`config.mk`:
```
export PLATFORM = ihp-sg13g2
export DESIGN_NAME = comp_digit_serial
export DESIGN_NICKNAME = d
export VERILOG_FILES = /design/src/rtl/comp_digit_serial.sv
export SDC_FILE = /design/constraint.sdc
export NUM_CORES = 1
export LEC_CHECK = 0
export ABC_AREA = 1
export BUFFER_PORTS_ARGS = -buffer_cell sg13g2_buf_2
export CAP_MARGIN = 5
export CORE_AREA = 24 24 87 90
export CTS_BUF_LIST = sg13g2_buf_2
export DETAILED_ROUTE_END_ITERATION = 12
export DIE_AREA = 0 0 111 114
export GPL_TIMING_DRIVEN = 0
export PLACE_DENSITY = 0.48
export SYNTH_ARGS = -nofsm -noshare
export SYNTH_HDL_FRONTEND = slang
export SYNTH_SLANG_ARGS = --single-unit
```
`constraint.sdc`:
```
create_clock -name clk -period 1.55 [get_ports clk]
set_clock_uncertainty 0.1 [all_clocks]
set_input_delay 0.155 -clock clk [delete_from_list [all_inputs] [get_ports clk]]
set_output_delay 0.155 -clock clk [all_outputs]
set_load 0.05 [all_outputs]
```
`src/rtl/comp_digit_serial.sv`:
```
// comp_digit_serial
// Sequential magnitude comparator. Operands A and B arrive as DIGIT-bit digit
// pairs, most significant digit first, over a valid/ready stream. When all
// digits of one comparison are in, the block reports A>B on g and A==B on e,
// with a one-cycle done pulse.
//
// Ports
//   clk       in   1      clock, rising edge
//   rst       in   1      asynchronous active-high reset
//   start     in   1      begin a new comparison (only looked at in IDLE)
//   in_valid  in   1      a_d/b_d hold a valid digit pair
//   in_ready  out  1      a digit pair is accepted this cycle (RUN only)
//   a_d       in   DIGIT  current digit of A, MSB digit first
//   b_d       in   DIGIT  current digit of B, MSB digit first
//   g         out  1      registered result A>B, held until the next done
//   e         out  1      registered result A==B, held until the next done
//   done      out  1      one-cycle pulse: g/e were updated this cycle
//   busy      out  1      comparison in progress (RUN or DONE)
//
// Build option
//   EARLY_EXIT_EN : when defined, the first digit pair that differs decides the
//                   result and the block jumps straight to DONE. The producer
//                   must drop the rest of that operand when it sees done.
//                   When undefined, every comparison takes exactly NDIG digits.

module comp_digit_serial #(
  parameter int WIDTH = 6,
  parameter int DIGIT = 2
) (
  input  logic             clk,
  input  logic             rst,
  input  logic             start,
  input  logic             in_valid,
  output logic             in_ready,
  input  logic [DIGIT-1:0] a_d,
  input  logic [DIGIT-1:0] b_d,
  output logic             g,
  output logic             e,
  output logic             done,
  output logic             busy
);

  // Guarded division so a bad DIGIT reaches the $error below rather than
  // tripping a divide-by-zero first.
  localparam int DSAFE = (DIGIT < 1) ? 1 : DIGIT;
  localparam int NDIG  = WIDTH / DSAFE;
  localparam int NSAFE = (NDIG < 1) ? 1 : NDIG;
  localparam int CW    = $clog2(NSAFE) + 1;

  generate
    if (DIGIT < 1 || (WIDTH % DSAFE) != 0 || NDIG < 1) begin : g_bad_cfg
      $error("comp_digit_serial: WIDTH must be a positive multiple of DIGIT (DIGIT >= 1)");
    end
  endgenerate

  typedef enum logic [1:0] {
    S_IDLE = 2'd0,
    S_RUN  = 2'd1,
    S_DONE = 2'd2
  } state_t;

  state_t        state;
  logic          gt;
  logic          eq;
  logic [CW-1:0] cnt;

  logic xfer;
  logic nxt_gt;
  logic nxt_eq;
  logic last_dig;
  logic finish;

  assign xfer     = in_valid & in_ready;
  assign last_dig = (cnt == CW'(NSAFE - 1));

  // Once a more significant digit differs the result is frozen; lower digits
  // only matter while everything above them has compared equal.
  always_comb begin
    nxt_gt = gt;
    nxt_eq = eq;
    if (eq) begin
      nxt_gt = (a_d > b_d);
      nxt_eq = (a_d == b_d);
    end
  end

`ifdef EARLY_EXIT_EN
  // eq is always 1 in RUN here (any mismatch leaves RUN), so nxt_eq==0 marks
  // the deciding digit.
  assign finish = last_dig | ~nxt_eq;
`else
  assign finish = last_dig;
`endif

  always_ff @(posedge clk or posedge rst) begin
    if (rst) begin
      state    <= S_IDLE;
      gt       <= 1'b0;
      eq       <= 1'b1;
      cnt      <= '0;
      g        <= 1'b0;
      e        <= 1'b0;
      done     <= 1'b0;
      busy     <= 1'b0;
      in_ready <= 1'b0;
    end else begin
      case (state)
        S_IDLE: begin
          done <= 1'b0;
          if (start) begin
            state    <= S_RUN;
            gt       <= 1'b0;
            eq       <= 1'b1;
            cnt      <= '0;
            busy     <= 1'b1;
            in_ready <= 1'b1;
          end
        end

        S_RUN: begin
          if (xfer) begin
            gt  <= nxt_gt;
            eq  <= nxt_eq;
            cnt <= cnt + CW'(1);
            if (finish) begin
              // Result is published on entry to DONE so that g/e are
              // already valid in the cycle done is high.
              state    <= S_DONE;
              in_ready <= 1'b0;
              g        <= nxt_gt;
              e        <= nxt_eq;
              done     <= 1'b1;
            end
          end
        end

        S_DONE: begin
          state <= S_IDLE;
          done  <= 1'b0;
          busy  <= 1'b0;
        end

        default: begin
          state    <= S_IDLE;
          done     <= 1'b0;
          busy     <= 1'b0;
          in_ready <= 1'b0;
        end
      endcase
    end
  end

endmodule

```
## After elaboration in Yosys (flattened, before gate mapping)

Index checks and enable logic that the tools add are counted.

- Output and inout port bits: 5
- Logic and storage cells: 51
- Memory bits (read-only): 0
- Bits in writable memories: 0
- Memories: 0
- Bits in latches: 0
- Bits in registers: 12

- Divide/modulo/power cells: 0
- Equal/unequal tests: 7
- $lt $le $gt $ge: 1
- Multiply operators: 0
- Bitwise logic cells: 3
- $add $sub $neg: 1
- Muxes and demuxes: 22
- Reductions and logical operators: 8
- Shifts and indexed selects: 0

Operators by type and width:

| cell | number |
|---|---|
| 2-to-1 mux 1 bit | 11 |
| AND reduction 3 bit | 3 |
| 2-to-1 mux 2 bit | 3 |
| 2-to-1 mux 3 bit | 2 |
| inequality test 2 bit (second input constant) | 3 |
| one-hot mux 1 bit (2 select lines) | 3 |
| one-hot mux 3 bit (2 select lines) | 1 |
| one-hot mux 2 bit (2 select lines) | 1 |
| AND reduction 2 bit | 2 |
| AND reduction 4 bit | 1 |
| adder 3 x 1 -> 3 bit (second input constant) | 1 |
| equality test 3 x 2 -> 1 bit (second input constant) | 1 |
| one-hot mux 1 bit (3 select lines) | 1 |
| equality test 2 x 1 -> 1 bit (second input constant) | 1 |
| equality test 2 bit | 1 |
| equality test 2 bit (second input constant) | 1 |
| > comparator 2 bit | 1 |
| logical NOT 2 bit | 1 |
| NOT 1 bit | 2 |
| nonzero test 2 bit | 1 |
| AND 1 bit | 1 |

## Logic depth before layout (Yosys ltp)

Gate-level depths: netlist (run 1).

- Depth after elaboration: 4
- Mapped depth: 7
- Depth with buffers taken out: 7

## Worst setup path before layout (run 1)

Ideal clock, no wire load.

- Path type: reg2reg
- From: register in_ready
- To: register cnt[1]
- Data arrival time: 726 ps
- Required time: 1,323 ps
- Library setup time: 127 ps
- Cell stages (with the launch flop): 7
- Setup slack: 597 ps
- Cell sequence: dfrbpq_1 -> nand2_1 -> inv_1 -> nand2_2 -> nand2_2 -> inv_1 -> o21ai_1

- Word-level cells in the longest chain between the ends: 3

RTL lines:

| element | RTL line | RTL |
|---|---|---|
| start, declared | 34 | `output logic in_ready,` |
| start signal, assigned | 105 | `in_ready <= 1'b0;` |
| start signal, assigned | 116 | `in_ready <= 1'b1;` |
| start signal, assigned | 129 | `in_ready <= 1'b0;` |
| AND 1 bit | 73 | `assign xfer = in_valid & in_ready;` |
| inequality test 2 bit (no line) | n/a |  |
| AND reduction 3 bit (no line) | n/a |  |
| end signal, assigned | 124 | `cnt <= cnt + CW'(1);` |
| end, declared | 65 | `logic [CW-1:0] cnt;` |

Every way passes these cells.
A chain may end at the register's enable or synchronous reset.

## Worst setup path in the final report (run 1)

- From: register state[0]
- To: register g

- Word-level cells in the longest chain between the ends: 2

RTL lines:

| element | RTL line | RTL |
|---|---|---|
| start, declared | 62 | `state_t state;` |
| start signal, assigned | 97 | `state <= S_IDLE;` |
| start signal, assigned | 111 | `state <= S_RUN;` |
| start signal, assigned | 128 | `state <= S_DONE;` |
| equality test 2 x 1 -> 1 bit | 107 | `case (state)` |
| AND reduction 3 bit (no line) | n/a |  |
| end signal, assigned | 130 | `g <= nxt_gt;` |
| end, declared | 37 | `output logic g,` |

Every way passes these cells.

==> reports/qor.txt, run 1 <==
leakage -> 0.165 uW
Flop pwr share -> 59.6%
share of layout cells above drive strength 1 -> 24.1%
Synth warnings -> 1
# DRC -> 0
final setup violation count -> 0
IO buf count -> 12
total track usage -> 2.09%
cell area after synthesis -> 1030 um2
nets@finish -> 93
mean post-synth cell area -> 15.7 um2
post-route cell area -> 1180 um2
Psw -> 332 uW
Starting Density -> 27.2%
clock power share -> 9.5%
final period utilization -> 61.0%
Clock Latency Late Sink -> 170 ps
flops & latches, synth -> 12
kind of start point of the critical path -> register
part of the power in combinational logic -> 30.9%
Reg clk slew, reported paths -> 60 ps
Pwr Total -> 1060 uW
final wirelength -> 1710 um
htree depth -> 1
syn nets -> 74
HPWL after DPL -> 1430 um
sequential area share after synthesis -> 56.8%
Die Span Y -> 114 um
CTS tree -> built
Relative slew margins -> 90.2%
number of post-CTS setup repair buffers -> 0
clock root cell -> buf_2
initial antenna violation count -> 0
pin count of the biggest net entering global routing -> 9
outcome -> completed
Fin. Hold Viols -> 0
TritonCTS Buffers -> 3
Hold Crit Class -> input pin to register
Max IR drop VDD -> 8560 uV
clk sinks -> 12
first-pass GRT wire length -> 2810 um
grt total ovfl -> 0
fmax -> 1060 MHz
Final min period -> 945 ps
Worst-Margin Slew -> 246 ps
Die Width -> 111 um
slowest stage cell, crit path -> dfrbpq_1
RSZ-0062 raised after global routing -> false
most used cell, CP -> nor2_2
vias in the first global route -> 507
Int Power -> 726 uW
CP Capture Type -> register
hold-fix buffers at CTS -> 0
placed inst area -> 1160 um2
1st-pass router iterations -> 2
maxcap violations -> 0
area grow syn2layout -> 14.6%
Vias/cell -> 5.59
initial DRC count -> 21
CTS resizes -> 0
crit-path max cell delay -> 230 ps
# Taps -> 0
worst-path cell chain -> inv_4 > nor2_2 > nand2_2 > nor2_2 > nand3_1 > nand2_1
Crit Path Category -> register to register
I/O pin count -> 13
max-fanout violation count -> 0
Pwr Density -> 893 nW/um2
setup TNS -> 0 ps
post-synthesis cell type count -> 14
Sw Ratio -> 31.4%
antenna-violating nets left -> 0
WP data required -> 1500 ps
die area -> 12700 um2
Final Max Slew Viols -> 0
post-DR wirelength/cell -> 20.6 um
cells after synthesis -> 66
DR vias -> 464
n_diodes -> 0
row count -> 16
GP Congestion -> 0.482
CP Data Arrival Time -> 900 ps
critical path's top delay family -> simple AND/OR/NAND/NOR gates
Clock Path Buffers -> 2
Core ar. -> 3800 um2
CP Max Fanout -> 5
worst path buffer plus inverter count -> 1
## registers in the layout (all words and copies together), names as in the netlist
name	count
done	1
eq	1
cnt	3
state	2
gt	1
in_ready	1
e	1
busy	1
g	1
## layer usage
| metal | GRT usage (%) | routed length, um | vias to the layer above |
|---|---|---|---|
| Metal5 | 0 | 0 | - |
| Metal4 | 0 | 12 | 0 |
| Metal3 | 4.04 | 958 | 2 |
| Metal2 | 4.32 | 743 | 208 |
| Metal1 | - | - | 254 |
## cell usage after synthesis
cell	instances	area [um2]
dfrbpq_1	12	588
o21ai_1	7	63.5
xnor2_1	1	14.5
inv_1	8	43.5
nand4_1	1	10.9
nand3b_1	1	12.7
nor2_2	2	21.8
nand2_1	15	109
nand2_2	2	21.8
nand2b_1	4	36.3
nor2_1	4	29.0
nand3_1	5	45.4
inv_4	1	10.9
a21oi_1	3	27.2
## per-stage QoR
stage | utilization, % | hold slack [ps] | worst slack [ps] | cells
6_report | 31.2 | 114 | 605 | 83
5_1_grt | 31.2 | 117 | 506 | 83
4_1_cts | 31.2 | 111 | 583 | 83
3_5_place_dp | 30.4 | 186 | 608 | 80
3_3_place_gp | 30.1 | 182 | 602 | 78
2_1_floorplan | - | 169 | 597 | 66
## layout make-up
type                    count  area [um2]
inverters                   9        54.4
fillers                   271        2620
repair buffers             14         123
multi-input cells          45         392
flip-flops and latches     12         588
clock buffers               3        27.2
## worst paths after layout
kind,startpoint,end,slack [ps],depth (start not counted)
worst max-delay path,state[0],g,610,6
min in group asynchronous,rst,in_ready,240,3
max in group asynchronous,rst,e,960,3
worst max register to register,state[0],g,610,6
worst min register to register,busy,busy,200,2
worst min-delay path,start,busy,110,3
## cells in the final DEF (no fill, tap or decap), drive strengths merged
cell type  count
inv            9
a21oi          3
xnor2          1
nand3b         1
nand3          5
nand4          1
buf           17
nand2         17
o21ai          7
dfrbpq        12
nor2           6
nand2b         4
## logic make-up (layout without fill, tap and decap cells)
logic type      count (synthesis)  count (layout)  share of synthesized area [%]
flops                          12              12                           56.8
simple gates                   34              34                           27.7
buf+inv                         9              26                           5.26
xor+xnor                        1               1                           1.40
compound gates                 10              10                           8.77
## power groups by stage
stage / clock network, uW / logic [uW] / registers, uW
finish: 101 / 327 / 631
global route: 116 / 368 / 642
CTS: 105 / 335 / 630
detailed placement: 0 / 331 / 639
global placement: 0 / 330 / 637
floorplan: 0 / 169 / 708
## worst reg2reg max path, stage delays in order (launching register included)
cell and delay (ps):
dfrbpq_1 230, inv_4 40, nor2_2 110, nand2_2 120, nor2_2 100, nand3_1 100, nand2_1 40
Note: power is estimated with default switching activity, not from simulation.
==> run 2, diff against run 1 <==
- clock period: 1.55 -> 0.95 ns (I/O delays scaled with it)
==> reports/qor.txt, run 2 (same netlist as run 1, synthesis figures left out) <==
outcome -> completed
maxcap violations -> 0
clock root cell -> buf_2
RR Endpoint -> g
fin util -> 32.9%
Die Width -> 111 um
I/O pin count -> 13
Hold Slack -> 89.7 ps
crit-path max cell delay -> 220 ps
final setup violation count -> 0
hold-fix buffers at CTS -> 0
initial antenna violation count -> 0
row count -> 16
worst-path cell chain -> inv_4 > nor2_2 > nand2_2 > buf_1 > o21ai_1 > nand2_1
area grow syn2layout -> 20.9%
share of layout cells above drive strength 1 -> 28.9%
Clock Path Buffers -> 2
most frequent cells in the layout -> 16 x buf_2, 14 x nand2_1, 10 x dfrbpq_1
WP data required -> 910 ps
final wirelength -> 1760 um
antenna-violating nets left -> 0
TritonCTS Buffers -> 3
Top Registers -> cnt x3, state x2
RR Startpoint -> state[0]
pin count of the biggest net entering global routing -> 9
initial DRC count -> 18
n_diodes -> 0
Psw -> 561 uW
Final min period -> 872 ps
grt total ovfl -> 0
setup TNS -> 0 ps
fmax -> 1150 MHz
Worst Reg2Reg Path Length in Cells -> 6
reg-to-reg slack, setup -> 80 ps
final period utilization -> 91.8%
DR vias -> 488
Final Max Slew Viols -> 0
IO buf count -> 12
vias in the first global route -> 511
Die Span Y -> 114 um
part of the power in combinational logic -> 32.0%
slowest stage cell, crit path -> dfrbpq_2
CTS tree -> built
CP Max Fanout -> 4
Crit Path Category -> register to register
Hold Path Stages -> 4
leakage -> 0.163 uW
CP Data Arrival Time -> 830 ps
Pwr Total -> 1800 uW
HPWL after DPL -> 1380 um
Worst-Margin Slew -> 229 ps
Pwr Density -> 1440 nW/um2
Hold Crit Endpoint -> e
Clock Latency Late Sink -> 170 ps
first-pass GRT wire length -> 2830 um
1st-pass router iterations -> 3
Vias/cell -> 5.42
Hold Crit Class -> input pin to register
commonest non-fill, non-tap cell in the layout -> buf_2
clk sinks -> 12
worst slack, placed -> 7.62 ps
clock power share -> 10.3%
# DRC -> 0
Starting Density -> 27.2%
Fin. Hold Viols -> 0
CP Capture Type -> register
# Taps -> 0
Reg clk slew, reported paths -> 70 ps
RSZ-0062 raised after global routing -> false
hold path start -> b_d[0]
GP Congestion -> 0.482
nets@finish -> 99
htree depth -> 1
Flop pwr share -> 57.7%
post-DR wirelength/cell -> 19.6 um
max reg flops -> 3
Reg with most FFs -> cnt
Relative slew margins -> 90.8%
Core ar. -> 3800 um2
setup ws final -> 77.9 ps
Max IR drop VDD -> 18100 uV
total track usage -> 2.06%
max-fanout violation count -> 0
Int Power -> 1240 uW
die area -> 12700 um2
kind of start point of the critical path -> register
Sw Ratio -> 31.2%
## run 2: worst max path at each step
stage               startpoint     end  slack (ps)  cells past startpoint
global route          state[0]       g           1                      6
global placement      state[0]  cnt[1]           2                      6
finish                state[0]       g          80                      6
CTS                   state[0]       g          20                      6
floorplan             in_ready  cnt[1]          80                      6
detailed placement    state[0]  cnt[1]           8                      6
## run 2: area by class of cell
cell class,instances,area (um2)
Clock buffer,4,36.3
Fill cell,265,2550
Inverter,9,56.2
Multi-Input combinational cell,45,399
Sequential cell,12,591
Timing Repair Buffer,20,167
## run 2: power by group through the flow
stage	Clock (uW)	Sequential (uW)	Combinational [uW]
6_report	185	1040	576
5_1_grt	214	1060	642
4_1_cts	198	1030	549
3_5_place_dp	0	1040	541
3_3_place_gp	0	1040	539
2_1_floorplan	0	1160	276
## run 2: critical path: cells and delay by family (launching register included)
family / cells / cell delay (ps)
DFF: 1 / 220
and+or+nand+nor: 3 / 240
buffers and inverters: 2 / 130
AOI/OAI and AO/OA: 1 / 90
## run 2: stage by stage
step	std cells	cell area, um2
after floorplan	66	1040
after global placement	78	1140
after detailed placement	80	1160
after CTS	85	1200
after global routing	90	1250
final	90	1250
## run 2: metal layers
layer	share of wire (%)	routed length, um	global-route usage (%)	vias up
Metal1	-	-	-	268
Metal2	45	794	4.17	220
Metal4	0	0	0	0
Metal5	0	0	0	-
Metal3	55	968	4.06	0
## run 2: what timing repair did
item                                    4_1_cts  5_1_grt
endpoints found under the setup margin        4        6
setup buffers                                 1        5
pin swaps                                     1        4
gates resized for setup                       1        3
==> run 3, diff against run 2 <==
- clock period: 0.95 -> 0.9 ns (I/O delays scaled with it)
==> reports/qor.txt, run 3 (same netlist as run 1, synthesis figures left out) <==
Clock Latency Late Sink -> 170 ps
total track usage -> 2.10%
first-pass GRT wire length -> 2890 um
# Taps -> 0
Hold Crit Class -> input pin to register
htree depth -> 1
most frequent cells in the layout -> 17 x buf_2, 14 x nand2_1, 8 x dfrbpq_1
Die Span Y -> 114 um
Starting Density -> 27.2%
CP Capture Type -> register
pin count of the biggest net entering global routing -> 9
kind of start point of the critical path -> register
Core ar. -> 3800 um2
Die Width -> 111 um
Fin. Hold Viols -> 0
Pwr Total -> 1900 uW
post-DR wirelength/cell -> 19.5 um
commonest non-fill, non-tap cell in the layout -> buf_2
setup ws final -> 45.9 ps
initial antenna violation count -> 0
CP Data Arrival Time -> 820 ps
worst slack, placed -> -42.4 ps
share of layout cells above drive strength 1 -> 33.7%
final setup violation count -> 0
I/O pin count -> 13
Top Registers -> cnt x3, state x2
maxcap violations -> 0
fin util -> 32.9%
clk sinks -> 12
leakage -> 0.164 uW
area grow syn2layout -> 20.9%
max-fanout violation count -> 0
Reg clk slew, reported paths -> 70 ps
CTS tree -> built
n_diodes -> 0
reg-to-reg slack, setup -> 50 ps
final period utilization -> 94.9%
Final Max Slew Viols -> 0
Pwr Density -> 1520 nW/um2
Final min period -> 854 ps
outcome -> completed
Worst-Margin Slew -> 227 ps
row count -> 16
Vias/cell -> 5.46
DR vias -> 486
hold-fix buffers at CTS -> 0
Max IR drop VDD -> 6800 uV
final wirelength -> 1730 um
clock root cell -> buf_2
vias in the first global route -> 516
Hold Slack -> 82.2 ps
fmax -> 1170 MHz
placed inst area -> 1160 um2
Relative slew margins -> 90.9%
RSZ-0062 raised after global routing -> true
1st-pass router iterations -> 4
grt total ovfl -> 0
HPWL after DPL -> 1380 um
die area -> 12700 um2
Reg with most FFs -> cnt
initial DRC count -> 18
nets@finish -> 98
CP Max Fanout -> 4
GP Congestion -> 0.482
antenna-violating nets left -> 0
WP data required -> 860 ps
# DRC -> 0
Clock Path Buffers -> 2
IO buf count -> 12
post-route cell area -> 1250 um2
max reg flops -> 3
TritonCTS Buffers -> 3
Crit Path Category -> register to register
==> run 3: cell count changes in the layout (fill, tap and decap cells not counted) <==
cell and delta:
dfrbpq_1 -2, inv_1 -1, buf_1 -2, buf_2 +1
inv_2 +1, dfrbpq_2 +2
==> run 3: final cells by class <==
class,instances,area [um2]
fill,259,2550
sequential,12,595
multi-input combinational,45,399
timing repair buffer,19,161
inverter,9,58.1
clock buffer,4,36.3
==> run 3: worst max-delay path, stage by stage, from the launching register on <==
cell and delay, ps:
dfrbpq_2 220, inv_4 30, nor2_2 60, nand2_2 90, buf_1 100, o21ai_1 90, nand2_1 60
==> run 3: worst paths after layout <==
kind	from	endpoint	cells after the start
max reg2reg	state[0]	g	6
min	b_d[0]	e	4
min reg2reg	busy	busy	2
max	state[0]	g	6
min in group asynchronous	rst	state[0]	3
max in group asynchronous	rst	cnt[1]	3
==> run 3: per-stage QoR <==
step           setup TNS (ps)  cells
2_1_floorplan               0     66
3_5_place_dp             -160     80
4_1_cts                     0     87
3_3_place_gp             -161     78
5_1_grt                 -47.0     89
6_report                    0     89
==> run 3: power breakdown <==
part | internal (uW) | switching (uW) | total (uW)
Clock | 87.8 | 109 | 196
Sequential | 1010 | 96.3 | 1100
Combinational | 216 | 383 | 599
Total | 1310 | 588 | 1900
==> run 3: what timing repair did <==
| action | CTS | global route |
|---|---|---|
| gates resized for setup | 2 | 6 |
| endpoints found under the setup margin | 7 | 6 |
| pin swaps | 3 | 5 |
| gates cloned | 0 | 0 |
| setup buffers | 3 | 2 |
==> run 3: metal layers <==
metal | vias up | wire, um | GRT usage (%) | part of all wire [%]
Metal5 | - | 0 | 0 | 0
Metal3 | 0 | 957 | 4.06 | 55
Metal4 | 0 | 0 | 0 | 0
Metal1 | 265 | - | - | -
Metal2 | 221 | 776 | 4.32 | 45
